<file path="config.mk">
export PLATFORM = asap7
export DESIGN_NAME = encoder_emulator_flat
export DESIGN_NICKNAME = d
export VERILOG_FILES = /design/src/rtl/encoder_emulator_if.sv /design/src/rtl/encoder_emulator.sv /design/src/flat_wrapper.sv
export SDC_FILE = /design/constraint.sdc
export NUM_CORES = 1
export LEC_CHECK = 0
export BUFFER_PORTS_ARGS = -buffer_cell BUFx2_ASAP7_75t_R
export CORE_MARGIN = 0.5
export CORE_UTILIZATION = 55
export CORNER = TC
export DETAILED_ROUTE_END_ITERATION = 7
export PLACE_DENSITY = 0.79
export REMOVE_ABC_BUFFERS = 1
export SLEW_MARGIN = 20
export SYNTH_ARGS = -nofsm -noshare
export SYNTH_HDL_FRONTEND = slang
export SYNTH_SLANG_ARGS = --single-unit
export TNS_END_PERCENT = 10
</file>
<file path="constraint.sdc">
# times in ps, capacitances in fF
create_clock -name ENCODER_EMULATOR_CLOCK -period 390 [get_ports ENCODER_EMULATOR_CLOCK]
set_input_delay 39 -clock ENCODER_EMULATOR_CLOCK [delete_from_list [all_inputs] [get_ports ENCODER_EMULATOR_CLOCK]]
set_output_delay 39 -clock ENCODER_EMULATOR_CLOCK [all_outputs]
set_load 3 [all_outputs]
</file>
<file path="src/rtl/encoder_emulator_if.sv">
// Bundle carrying the PWM-tick sample inputs and the emulated encoder
// outputs between the wheel controller side and the encoder emulator.
interface encoder_emulator_if #(
  parameter int DUTY_WIDTH = 8,
  parameter int POS_WIDTH  = 16
);
  logic                  ENCODER_EMULATOR_PWMTICK_In;
  logic                  ENCODER_EMULATOR_PWM_In;
  logic [1:0]            ENCODER_EMULATOR_DIR_InBus;
  logic                  ENCODER_EMULATOR_ENCODERA_Out;
  logic                  ENCODER_EMULATOR_ENCODERB_Out;
  logic [DUTY_WIDTH-1:0] ENCODER_EMULATOR_DUTY_OutBus;
  logic                  ENCODER_EMULATOR_WINDOW_Out;
  logic [POS_WIDTH-1:0]  ENCODER_EMULATOR_POS_OutBus;

  modport master (
    output ENCODER_EMULATOR_PWMTICK_In,
    output ENCODER_EMULATOR_PWM_In,
    output ENCODER_EMULATOR_DIR_InBus,
    input  ENCODER_EMULATOR_ENCODERA_Out,
    input  ENCODER_EMULATOR_ENCODERB_Out,
    input  ENCODER_EMULATOR_DUTY_OutBus,
    input  ENCODER_EMULATOR_WINDOW_Out,
    input  ENCODER_EMULATOR_POS_OutBus
  );

  modport slave (
    input  ENCODER_EMULATOR_PWMTICK_In,
    input  ENCODER_EMULATOR_PWM_In,
    input  ENCODER_EMULATOR_DIR_InBus,
    output ENCODER_EMULATOR_ENCODERA_Out,
    output ENCODER_EMULATOR_ENCODERB_Out,
    output ENCODER_EMULATOR_DUTY_OutBus,
    output ENCODER_EMULATOR_WINDOW_Out,
    output ENCODER_EMULATOR_POS_OutBus
  );
endinterface

</file>
<file path="src/rtl/encoder_emulator.sv">
// Quadrature encoder emulator: measures PWM duty over a fixed tick window and
// turns it into A/B steps through a phase accumulator.
//
// state | meaning
// AB_00 | A=0 B=0
// AB_10 | A=1 B=0 (first forward step from 00)
// AB_11 | A=1 B=1
// AB_01 | A=0 B=1 (first reverse step from 00)
module encoder_emulator #(
  parameter int DUTY_WIDTH = 8,
  parameter int ACC_WIDTH  = 12,
  parameter int POS_WIDTH  = 16
) (
  input  logic              ENCODER_EMULATOR_CLOCK,
  input  logic              ENCODER_EMULATOR_RESET_InLow,
  encoder_emulator_if.slave bus
);

  typedef enum logic [1:0] {
    AB_00 = 2'b00,
    AB_10 = 2'b10,
    AB_11 = 2'b11,
    AB_01 = 2'b01
  } state_t;

  localparam logic [DUTY_WIDTH-1:0] WIN_LAST = '1;

  logic                  clk;
  logic                  rst_n;
  logic                  tick;
  logic                  wrap;
  logic                  moving;
  logic                  fwd;
  logic                  step;
  logic [DUTY_WIDTH-1:0] win_cnt;
  logic [DUTY_WIDTH:0]   high_cnt;
  logic [DUTY_WIDTH:0]   high_next;
  logic [DUTY_WIDTH-1:0] duty;
  logic [DUTY_WIDTH-1:0] duty_meas;
  logic                  window;
  logic [ACC_WIDTH-1:0]  acc;
  logic [ACC_WIDTH:0]    acc_sum;
  logic [POS_WIDTH-1:0]  pos;
  state_t                state;
  state_t                state_next;

  assign clk    = ENCODER_EMULATOR_CLOCK;
  assign rst_n  = ENCODER_EMULATOR_RESET_InLow;
  assign tick   = bus.ENCODER_EMULATOR_PWMTICK_In;
  assign wrap   = (win_cnt == WIN_LAST);
  assign fwd    = (bus.ENCODER_EMULATOR_DIR_InBus == 2'b01);
  assign moving = fwd || (bus.ENCODER_EMULATOR_DIR_InBus == 2'b10);

  // The high count includes the wrap-tick sample; a full window would read 2^N.
  assign high_next = high_cnt + {{DUTY_WIDTH{1'b0}}, bus.ENCODER_EMULATOR_PWM_In};
  assign duty_meas = high_next[DUTY_WIDTH] ? '1 : high_next[DUTY_WIDTH-1:0];

  assign acc_sum = {1'b0, acc} + {{(ACC_WIDTH+1-DUTY_WIDTH){1'b0}}, duty};
  assign step    = tick && moving && acc_sum[ACC_WIDTH];

  always_ff @(posedge clk or negedge rst_n) begin
    if (!rst_n) begin
      win_cnt  <= '0;
      high_cnt <= '0;
      duty     <= '0;
      window   <= 1'b0;
    end else begin
      window <= tick && wrap;
      if (tick) begin
        win_cnt <= win_cnt + 1'b1;
        if (wrap) begin
          high_cnt <= '0;
          duty     <= duty_meas;
        end else begin
          high_cnt <= high_next;
        end
      end
    end
  end

  // Accumulator uses the duty held before this tick's window update.
  always_ff @(posedge clk or negedge rst_n) begin
    if (!rst_n) begin
      acc <= '0;
      pos <= '0;
    end else if (tick && moving) begin
      acc <= acc_sum[ACC_WIDTH-1:0];
      if (step) begin
        pos <= fwd ? pos + 1'b1 : pos - 1'b1;
      end
    end
  end

  always_ff @(posedge clk or negedge rst_n) begin
    if (!rst_n) begin
      state <= AB_00;
    end else begin
      state <= state_next;
    end
  end

  always_comb begin
    state_next = state;
    if (step) begin
      case (state)
        AB_00:   state_next = fwd ? AB_10 : AB_01;
        AB_10:   state_next = fwd ? AB_11 : AB_00;
        AB_11:   state_next = fwd ? AB_01 : AB_10;
        AB_01:   state_next = fwd ? AB_00 : AB_11;
        default: state_next = AB_00;
      endcase
    end
  end

  assign bus.ENCODER_EMULATOR_ENCODERA_Out = state[1];
  assign bus.ENCODER_EMULATOR_ENCODERB_Out = state[0];
  assign bus.ENCODER_EMULATOR_DUTY_OutBus  = duty;
  assign bus.ENCODER_EMULATOR_WINDOW_Out   = window;
  assign bus.ENCODER_EMULATOR_POS_OutBus   = pos;

endmodule

</file>
<file path="src/flat_wrapper.sv">
// flat-port wrapper written by rule: the top's interface ports become plain ports
module encoder_emulator_flat 
#(
  parameter int DUTY_WIDTH = 8,
  parameter int ACC_WIDTH  = 12,
  parameter int POS_WIDTH  = 16
)
  (ENCODER_EMULATOR_CLOCK, ENCODER_EMULATOR_RESET_InLow, bus_ENCODER_EMULATOR_PWMTICK_In, bus_ENCODER_EMULATOR_PWM_In, bus_ENCODER_EMULATOR_DIR_InBus, bus_ENCODER_EMULATOR_ENCODERA_Out, bus_ENCODER_EMULATOR_ENCODERB_Out, bus_ENCODER_EMULATOR_DUTY_OutBus, bus_ENCODER_EMULATOR_WINDOW_Out, bus_ENCODER_EMULATOR_POS_OutBus);
  encoder_emulator_if #(.DUTY_WIDTH(DUTY_WIDTH), .POS_WIDTH(POS_WIDTH)) bus_i ();
  input  logic ENCODER_EMULATOR_CLOCK;
  input  logic ENCODER_EMULATOR_RESET_InLow;
  input wire logic [$bits(bus_i.ENCODER_EMULATOR_PWMTICK_In)-1:0] bus_ENCODER_EMULATOR_PWMTICK_In;
  input wire logic [$bits(bus_i.ENCODER_EMULATOR_PWM_In)-1:0] bus_ENCODER_EMULATOR_PWM_In;
  input wire logic [$bits(bus_i.ENCODER_EMULATOR_DIR_InBus)-1:0] bus_ENCODER_EMULATOR_DIR_InBus;
  output wire logic [$bits(bus_i.ENCODER_EMULATOR_ENCODERA_Out)-1:0] bus_ENCODER_EMULATOR_ENCODERA_Out;
  output wire logic [$bits(bus_i.ENCODER_EMULATOR_ENCODERB_Out)-1:0] bus_ENCODER_EMULATOR_ENCODERB_Out;
  output wire logic [$bits(bus_i.ENCODER_EMULATOR_DUTY_OutBus)-1:0] bus_ENCODER_EMULATOR_DUTY_OutBus;
  output wire logic [$bits(bus_i.ENCODER_EMULATOR_WINDOW_Out)-1:0] bus_ENCODER_EMULATOR_WINDOW_Out;
  output wire logic [$bits(bus_i.ENCODER_EMULATOR_POS_OutBus)-1:0] bus_ENCODER_EMULATOR_POS_OutBus;
  assign bus_i.ENCODER_EMULATOR_PWMTICK_In = bus_ENCODER_EMULATOR_PWMTICK_In;
  assign bus_i.ENCODER_EMULATOR_PWM_In = bus_ENCODER_EMULATOR_PWM_In;
  assign bus_i.ENCODER_EMULATOR_DIR_InBus = bus_ENCODER_EMULATOR_DIR_InBus;
  assign bus_ENCODER_EMULATOR_ENCODERA_Out = bus_i.ENCODER_EMULATOR_ENCODERA_Out;
  assign bus_ENCODER_EMULATOR_ENCODERB_Out = bus_i.ENCODER_EMULATOR_ENCODERB_Out;
  assign bus_ENCODER_EMULATOR_DUTY_OutBus = bus_i.ENCODER_EMULATOR_DUTY_OutBus;
  assign bus_ENCODER_EMULATOR_WINDOW_Out = bus_i.ENCODER_EMULATOR_WINDOW_Out;
  assign bus_ENCODER_EMULATOR_POS_OutBus = bus_i.ENCODER_EMULATOR_POS_OutBus;
  encoder_emulator #(.DUTY_WIDTH(DUTY_WIDTH), .ACC_WIDTH(ACC_WIDTH), .POS_WIDTH(POS_WIDTH)) u_core (.ENCODER_EMULATOR_CLOCK(ENCODER_EMULATOR_CLOCK), .ENCODER_EMULATOR_RESET_InLow(ENCODER_EMULATOR_RESET_InLow), .bus(bus_i));
endmodule
</file>
==> results of run 1 <==
worst register-to-register path, stage delays in order (launching register included):
cell and delay (ps):
DFFASRHQNx1 80, NOR2x1 21, FAx1 26, MAJx2 38, OAI21x1 26, AO31x2 40
AND3x1 65, OA211x2 40, XNOR2x2 23
stage by stage:
stage                     hold WS (ps)  setup WS, ps  instances  area, µm²  total power [mW]
after floorplan                   17.8          22.5        412       56.2             0.687
after global placement            57.9          29.7        527       61.5             0.763
after global routing             0.914          4.25        540       63.1             0.885
final                             3.23          19.8        540       63.1             0.854
after detailed placement          58.8          26.3        527       61.5             0.773
after CTS                         1.46          18.5        535       62.3             0.854
registers in the layout (all words and copies together), names as in the netlist:
name,count
u_core.acc,12
u_core.bus.ENCODER_EMULATOR_DUTY_OutBus,8
u_core.bus.ENCODER_EMULATOR_POS_OutBus,16
u_core.bus.ENCODER_EMULATOR_WINDOW_Out,1
u_core.high_cnt,9
u_core.state,2
u_core.win_cnt,8
worst paths after layout:
path                                                                 startpoint                                         end  slack (ps)  cells after the start
max reg2reg                          u_core.bus.ENCODER_EMULATOR_DUTY_OutBus[0]   u_core.bus.ENCODER_EMULATOR_POS_OutBus[8]          20                      8
min                                                ENCODER_EMULATOR_RESET_InLow  u_core.bus.ENCODER_EMULATOR_POS_OutBus[15]           3                      3
min reg2reg                          u_core.bus.ENCODER_EMULATOR_DUTY_OutBus[1]  u_core.bus.ENCODER_EMULATOR_DUTY_OutBus[1]          56                      1
max                                  u_core.bus.ENCODER_EMULATOR_DUTY_OutBus[0]   u_core.bus.ENCODER_EMULATOR_POS_OutBus[8]          20                      8
max in group asynchronous                          ENCODER_EMULATOR_RESET_InLow                               u_core.acc[9]         348                      3
min in group ENCODER_EMULATOR_CLOCK                 bus_ENCODER_EMULATOR_PWM_In                          u_core.high_cnt[0]           8                      3
cell type report:
| cell class | instances | share of cell area (%) |
|---|---|---|
| Multi-Input combinational cell | 256 | 48.5 |
| Tap cell | 74 | 3.42 |
| Inverter | 44 | 3.12 |
| Clock inverter | 1 | 0.116 |
| Tie cell | 56 | 3.88 |
| Timing Repair Buffer | 46 | 6.22 |
| Clock buffer | 7 | 1.13 |
| Sequential cell | 56 | 33.7 |
Yosys cell counts (4+ instances only):
cell,number
OA211x2,7
INVx1,41
OR3x1,17
BUFx3,8
AO21x1,20
MAJx2,5
AND3x1,17
NAND2x1,12
BUFx2,13
OA21x2,16
OAI21x1,13
NOR2x1,9
NAND3x1,4
AND2x2,17
DFFASRHQNx1,56
AND4x1,10
XOR2x2,12
OR2x2,7
OR4x1,11
AOI22x1,7
AO31x2,4
XNOR2x2,32
AND5x1,7
metal layers:
metal	global-route usage, %	up-vias	routed length [µm]
M7	0	-	0
M6	0	0	0
M5	2.21	0	19
M4	2.14	26	67
M3	21.6	166	526
M2	21.7	2111	340
M1	-	1417	-
where the power goes:
part / switching (mW) / internal (mW) / leakage, nW / total, mW
logic: 0.199 / 0.225 / 34.6 / 0.424
registers: 0.0936 / 0.251 / 10.0 / 0.344
clock network: 0.0546 / 0.0315 / 0.895 / 0.0861
timing repair:
item	in CTS	in global routing
setup buffers	0	0
hold endpoints to repair	0	13
setup endpoints to repair	0	0
hold buffers	0	3
kinds of logic after synthesis:
kind of cell | after synthesis | synth area share, %
buffers and inverters | 68 | 7.25
other | 1 | 0.0783
XOR/XNOR | 45 | 12.9
flip-flops | 56 | 38.0
AO/OA/AOI/OAI | 84 | 18.7
adder cells (fa/ha/maj) | 8 | 2.27
AND/OR/NAND/NOR | 119 | 20.8
placed cells by master, fill, tap and decap left out, types with 3 or more instances in the layout:
cell	instances
NAND3x1	4
XOR2x2	12
AOI21x1	3
TIEHIx1	56
MAJx2	5
AND5x1	7
AND3x1	17
FAx1	3
AO21x1	20
BUFx3	9
INVx1	41
BUFx2	40
DFFASRHQNx1	56
AOI22x1	7
AND4x1	10
XNOR2x2	32
AND2x2	17
OA21x2	16
OAI21x1	13
OA211x2	7
NAND2x1	12
OR4x1	11
OR3x1	17
NOR3x1	3
INVx2	3
OR5x1	3
NOR2x1	9
AO31x2	4
OR2x2	7
==> Implementation_results.wiki, run 1 <==
{| class="wikitable"
! Metric !! Value
|-
| Outcome || completed
|-
| Capturing element type of the critical path || register
|-
| Cell types with the largest area share after synthesis || DFFASRHQNx1 38%, XNOR2x2 9.2%, XOR2x2 3.4%
|-
| Storage cell area || 21.2 µm²
|-
| Half-perimeter wire length after placement || approximately 700 µm
|-
| Num ports || 33
|-
| Number of hold-slack violations in the final timing report || 0
|-
| Layout Nets || 474
|-
| Clock tree from TritonCTS || built
|-
| Buffer depth of the longest clock path || 2
|-
| Wire length after detailed routing || approximately 950 µm
|-
| Routed via count || roughly 3700
|-
| Data arrival time at the worst-slack endpoint || approximately 420 ps
|-
| Max-slew violations || 0
|-
| Clock buffers created by TritonCTS || 5
|-
| Leakage power || 45.5 nW
|-
| Detail-routed net length per standard cell || approximately 1.8 µm
|-
| Clk Latency, worst-skew pair || about 61 ps
|-
| Portion of synthesized cell area occupied by the leading cell type || a little under two fifths
|-
| Number of distinct standard cells referenced by the synthesized netlist || 44
|-
| Syn Inst Count || between 300 and 400
|-
| Worst ir drop on vdd || between 5 and 6 mV
|-
| Worst Hold Class || in -> async
|-
| GRT Residual Overflow || 0
|-
| Share of post-route cells with drive strength above 1 || 35.6%
|-
| Critical path data required time || 438 ps
|-
| Worst slew margin relative to its limit || 68.8%
|-
| Filler cell count in the final layout || a little under 500
|-
| Horizontal die dimension || roughly 11 µm
|-
| First-pass GRT wire length || about 1.6 mm
|-
| Buffers & Inverters on Critical Path || 0
|-
| Yosys warning count || 1
|-
| Fraction of registers with async set or reset after synthesis || 100%
|-
| DRT antenna net count || 0
|-
| Number of detailed-route iterations in the first pass || 4
|-
| Library cell used as clock root buffer || BUFx2
|-
| Worst path max stage delay || approximately 80 ps
|-
| Max Fanout on Critical Path || 12
|-
| Final setup TNS || 0 ps
|-
| Initial Util || around 56%
|-
| Master of the slowest instance on the critical path || DFFASRHQNx1
|-
| Floorplan die height || about 11 µm
|-
| Total of buffers placed on input and output ports || 32
|-
| Final setup violation count || 0
|-
| CTS clock-pin slew for the worst setup and hold paths || 50 ps
|-
| Pin slew with the least headroom to its limit || about 100 ps
|-
| Maximum number of pins on one net before global-route repair || 57
|-
| GRT Resource Usage Total || 9.82%
|-
| Core ar. || 99.8 µm²
|-
| Std cell rows || 37
|-
| Vias per Instance || about 7
|-
| Achievable frequency || ~2700 MHz
|-
| Min Tclk post-route || roughly 370 ps
|-
| Final core utilization || a little over three fifths
|-
| Netlist area before placement || between 50 and 60 µm²
|-
| Unrepaired setup endpoints after global routing || no
|-
| Average cell area after synthesis || between 0.1 and 0.15 µm²
|-
| Cell-by-cell listing of the critical path || NOR2x1, FAx1, MAJx2, OAI21x1, AO31x2, AND3x1, OA211x2, XNOR2x2
|-
| First DRT Iteration DRCs || a little over 80
|-
| Number of global-route vias before repair || about 3500
|-
| Number of max-cap violations || 0
|-
| Count of antenna diodes in the layout || 0
|-
| Startpoint type of the worst setup path || register
|-
| Category of cells accounting for the largest share of critical-path delay || compound AO/OA/AOI/OAI gates
|-
| Layout Skew || a little under 7 ps
|-
| Areal power density over the cells || approximately 14000 nW/µm²
|-
| Die area || approximately 120 µm²
|-
| Layout-stage area growth over the synthesis result || 12.9%
|-
| DRC errors left || 0
|-
| Flip-flop cell with the highest count after synthesis || DFFASRHQNx1
|-
| Number of gates resized after CTS || 0
|-
| Worst setup path category || reg -> reg
|-
| Level count of the clock H-tree || 2
|-
| Global placer's final weighted congestion || about 0.56
|-
| Multi-input logic area || a little over 30 µm²
|-
| Number of clock sinks || 56
|-
| Leading area contributor after synthesis || DFFASRHQNx1
|-
| Fraction of the yosys area taken by sequential cells || about 38%
|-
| Final Cycle Share || between 90 and 100%
|-
| Number of synthesized register bits || 56
|}
(Power assumes the default switching activity.)
==> inputs of run 2 (changes only) <==
--- a/config.mk
+++ b/config.mk
@@ -5,10 +5,12 @@
 export SDC_FILE = /design/constraint.sdc
 export NUM_CORES = 1
 export LEC_CHECK = 0
+export ABC_AREA = 1
 export BUFFER_PORTS_ARGS = -buffer_cell BUFx2_ASAP7_75t_R
 export CORE_MARGIN = 0.5
 export CORE_UTILIZATION = 55
 export CORNER = TC
+export CTS_CLUSTER_DIAMETER = 10
 export DETAILED_ROUTE_END_ITERATION = 7
 export PLACE_DENSITY = 0.79
 export REMOVE_ABC_BUFFERS = 1
==> run 2 against run 1 <==
Compared with the run above: final area is 7.5% higher; sequential cell count stayed put; hold slack better by 0.88 ps; setup slack better by 21 ps; clock skew is 0.81 ps higher; critical path type unchanged; largest power group unchanged; highest routed layer unchanged.
==> Implementation_results.wiki, run 2 <==
{| class="wikitable"
! Metric !! Value
|-
| Final setup TNS || 0 ps
|-
| Cell count of the worst reg-to-reg path || 10
|-
| Final critical-path setup slack || between 40 and 50 ps
|-
| GRT Resource Usage Total || under 10%
|-
| Leakage power || ~46 nW
|-
| Max-slew violations || 0
|-
| Number of synthesized register bits || 56
|-
| Capturing element type of the critical path || register
|-
| DRT antenna net count || 0
|-
| Number of clock sinks || 56
|-
| Cell types with the largest area share after synthesis || DFFASRHQNx1 36%, NOR2x1 9.5%, XOR2x2 8.9%
|-
| Startpoint type of the worst setup path || register
|-
| Unrepaired setup endpoints after global routing || no
|-
| M4 WL post-DR || between 60 and 70 µm
|-
| Master of the slowest instance on the critical path || DFFASRHQNx1
|-
| M2 wire length || approximately 370 µm
|-
| Post-layout total power || roughly 700 µW
|-
| Fraction of the yosys area taken by sequential cells || a little over a third
|-
| Pin slew with the least headroom to its limit || 89.5 ps
|-
| Category of cells accounting for the largest share of critical-path delay || flip-flops
|-
| GRT Residual Overflow || 0
|-
| Number of distinct standard cells referenced by the synthesized netlist || 34
|-
| Count of antenna diodes in the layout || 0
|-
| Worst slew margin relative to its limit || between 70% and 80%
|-
| Horizontal die dimension || between 10 and 15 µm
|-
| Syn Inst Count || between 400 and 500
|-
| Share of post-route cells with drive strength above 1 || between 20% and 30%
|-
| Routed via count || around 3900
|-
| Clock tree from TritonCTS || built
|-
| Final setup violation count || 0
|-
| Std cell rows || 38
|-
| Half-perimeter wire length after placement || ~750 µm
|-
| CTS clock-pin slew for the worst setup and hold paths || 52 ps
|-
| Maximum number of pins on one net before global-route repair || 57
|-
| Worst setup path category || reg -> reg
|-
| Layout Skew || between 7 and 8 ps
|-
| Length of routed M3 wiring || between 400 and 500 µm
|-
| Buffer depth of the longest clock path || 2
|-
| Library cell used as clock root buffer || BUFx2
|-
| Total of buffers placed on input and output ports || 32
|-
| Worst Hold Class || in -> async
|-
| Num ports || 33
|-
| DP Worst Slack || around 52 ps
|-
| Yosys warning count || 1
|-
| Final core utilization || ~64%
|-
| Number of flip-flops in the largest register || 16
|-
| Die area || approximately 130 µm²
|-
| Flip-flop cell with the highest count after synthesis || DFFASRHQNx1
|-
| Layout Nets || between 500 and 600
|-
| Critical path data required time || about 440 ps
|-
| Flop-to-flop setup slack || 41 ps
|-
| Leading area contributor after synthesis || DFFASRHQNx1
|-
| Wire length after detailed routing || around 940 µm
|-
| Core ar. || ~110 µm²
|-
| Cell with the most instances after synthesis || INVx1
|-
| Cell-by-cell listing of the critical path || NOR2x1, FAx1, INVx1, OA21x2, OAI22x1, NOR2x1, INVx1, AOI21x1, BUFx6f, XOR2x2
|-
| Dpl cells || roughly 600
|-
| Buffers & Inverters on Critical Path || 3
|-
| Achievable frequency || approximately 2900 MHz
|-
| Netlist area before placement || approximately 60 µm²
|-
| Global placer's final weighted congestion || between 0.5 and 0.6
|-
| Launch point of the worst reg-to-reg path || u_core.bus.ENCODER_EMULATOR_DUTY_OutBus[0]
|-
| Clock buffers created by TritonCTS || 5
|-
| Layout-stage area growth over the synthesis result || 13.8%
|-
| Max Fanout on Critical Path || 19
|-
| Portion of synthesized cell area occupied by the leading cell type || around 36%
|-
| Fraction of registers with async set or reset after synthesis || between 90% and 100%
|-
| Number of detailed-route iterations in the first pass || 2
|-
| Worst path max stage delay || between 70 and 80 ps
|-
| Most numerous cell types in the synthesized netlist || 70 x INVx1, 65 x NOR2x1, 56 x DFFASRHQNx1
|-
| First-pass GRT wire length || between 1.5 and 2 mm
|-
| Number of hold-slack violations in the final timing report || 0
|-
| Clk Latency, worst-skew pair || roughly 62 ps
|-
| Final Cycle Share || approximately 90%
|-
| Number of max-cap violations || 0
|-
| Vias per Instance || 6.32
|-
| First DRT Iteration DRCs || 78
|-
| Worst ir drop on vdd || approximately 3.4 mV
|-
| Level count of the clock H-tree || 2
|-
| DRC errors left || 0
|-
| Number of global-route vias before repair || roughly 3600
|-
| Detail-routed net length per standard cell || between 1.5 and 2 µm
|-
| Average cell area after synthesis || ~0.13 µm²
|-
| Post-CTS Setup Repair Bufs || 0
|-
| Number of non-filler instances in the completed layout || a little over 600
|-
| Areal power density over the cells || approximately 10000 nW/µm²
|-
| Most common library cell in the layout ignoring fill and taps || INVx1
|-
| Min Tclk post-route || ~350 ps
|-
| Leading cell types in the layout, fill and taps excluded || 70 x INVx1, 65 x NOR2x1, 56 x DFFASRHQNx1, 56 x TIEHIx1, 41 x BUFx2
|-
| Floorplan die height || 11.4 µm
|-
| Number of gates resized after CTS || 0
|-
| Data arrival time at the worst-slack endpoint || slightly below 400 ps
|-
| Initial Util || 56.3%
|-
| Number of buffers added to fix hold violations after cts || 1
|-
| Outcome || completed
|-
| Endpoint of the lowest-slack register-to-register path || u_core.bus.ENCODER_EMULATOR_POS_OutBus[0]
|}
## run 2: cell count changes after synthesis, sizes merged, moves of 12 or more
cell   change
NAND2     +31
OR3       -14
XOR2      +24
XNOR2     -26
BUF       -15
AOI21     +30
INV       +33
NOR2      +61
AND3      -12
## run 2: how the worst max path moves through the flow
| stage | slack, ps | cells after the start | to | startpoint |
|---|---|---|---|---|
| after floorplan | -10 | 11 | u_core.bus.ENCODER_EMULATOR_POS_OutBus[12] | u_core.bus.ENCODER_EMULATOR_DUTY_OutBus[0] |
| after global placement | 57 | 10 | u_core.bus.ENCODER_EMULATOR_POS_OutBus[0] | u_core.bus.ENCODER_EMULATOR_DUTY_OutBus[0] |
| after detailed placement | 52 | 10 | u_core.bus.ENCODER_EMULATOR_POS_OutBus[0] | u_core.bus.ENCODER_EMULATOR_DUTY_OutBus[0] |
| after CTS | 42 | 10 | u_core.bus.ENCODER_EMULATOR_POS_OutBus[0] | u_core.bus.ENCODER_EMULATOR_DUTY_OutBus[0] |
| after global routing | 25 | 10 | u_core.bus.ENCODER_EMULATOR_POS_OutBus[0] | u_core.bus.ENCODER_EMULATOR_DUTY_OutBus[0] |
| final | 41 | 10 | u_core.bus.ENCODER_EMULATOR_POS_OutBus[0] | u_core.bus.ENCODER_EMULATOR_DUTY_OutBus[0] |
## run 2: where the power goes
part	total [mW]	internal, mW	switching, mW
sequential	0.265	0.217	0.0485
clock	0.0838	0.0285	0.0553
combinational	0.348	0.161	0.187
## run 2: cell type report
class,count,area [µm²]
clock buffer,7,0.642
clock inverter,1,0.321
fill,547,38.0
sequential,56,21.2
multi-input combinational,300,33.7
inverter,77,3.60
tap,76,2.22
timing repair buffer,42,3.69
tie,56,2.45
## run 2: worst register-to-register path, stage by stage, from the launching register on
cell and delay (ps):
DFFASRHQNx1 77, NOR2x1 22, FAx1 23, INVx1 23, OA21x2 30, OAI22x1 23
NOR2x1 27, INVx1 15, AOI21x1 18, BUFx6f 31, XOR2x2 44
## run 2: per-stage QoR
stage                     instance area [µm²]  hold slack (ps)
final                                    67.8             4.11
after global routing                     67.8             2.02
after CTS                                67.0             3.52
after detailed placement                 66.0             58.7
after global placement                   66.0             58.0
after floorplan                          60.9             17.8
## run 2: per-layer routing
layer | vias to the layer above | GRT usage, % | share of wire, %
M7 | - | 0 | 0
M6 | 0 | 0 | 0
M5 | 0 | 1.90 | 2.2
M4 | 31 | 1.87 | 6.5
M3 | 147 | 19.4 | 52
M2 | 2193 | 22.1 | 39
M1 | 1513 | - | -
## run 2: cells by family after synthesis
logic type	synth area share (%)
buffers and inverters	7.81
flip-flops	35.6
XOR/XNOR	11.6
AND/OR/NAND/NOR	23.7
other	0.0734
AO/OA/AOI/OAI	20.1
adder cells (fa/ha/maj)	1.03
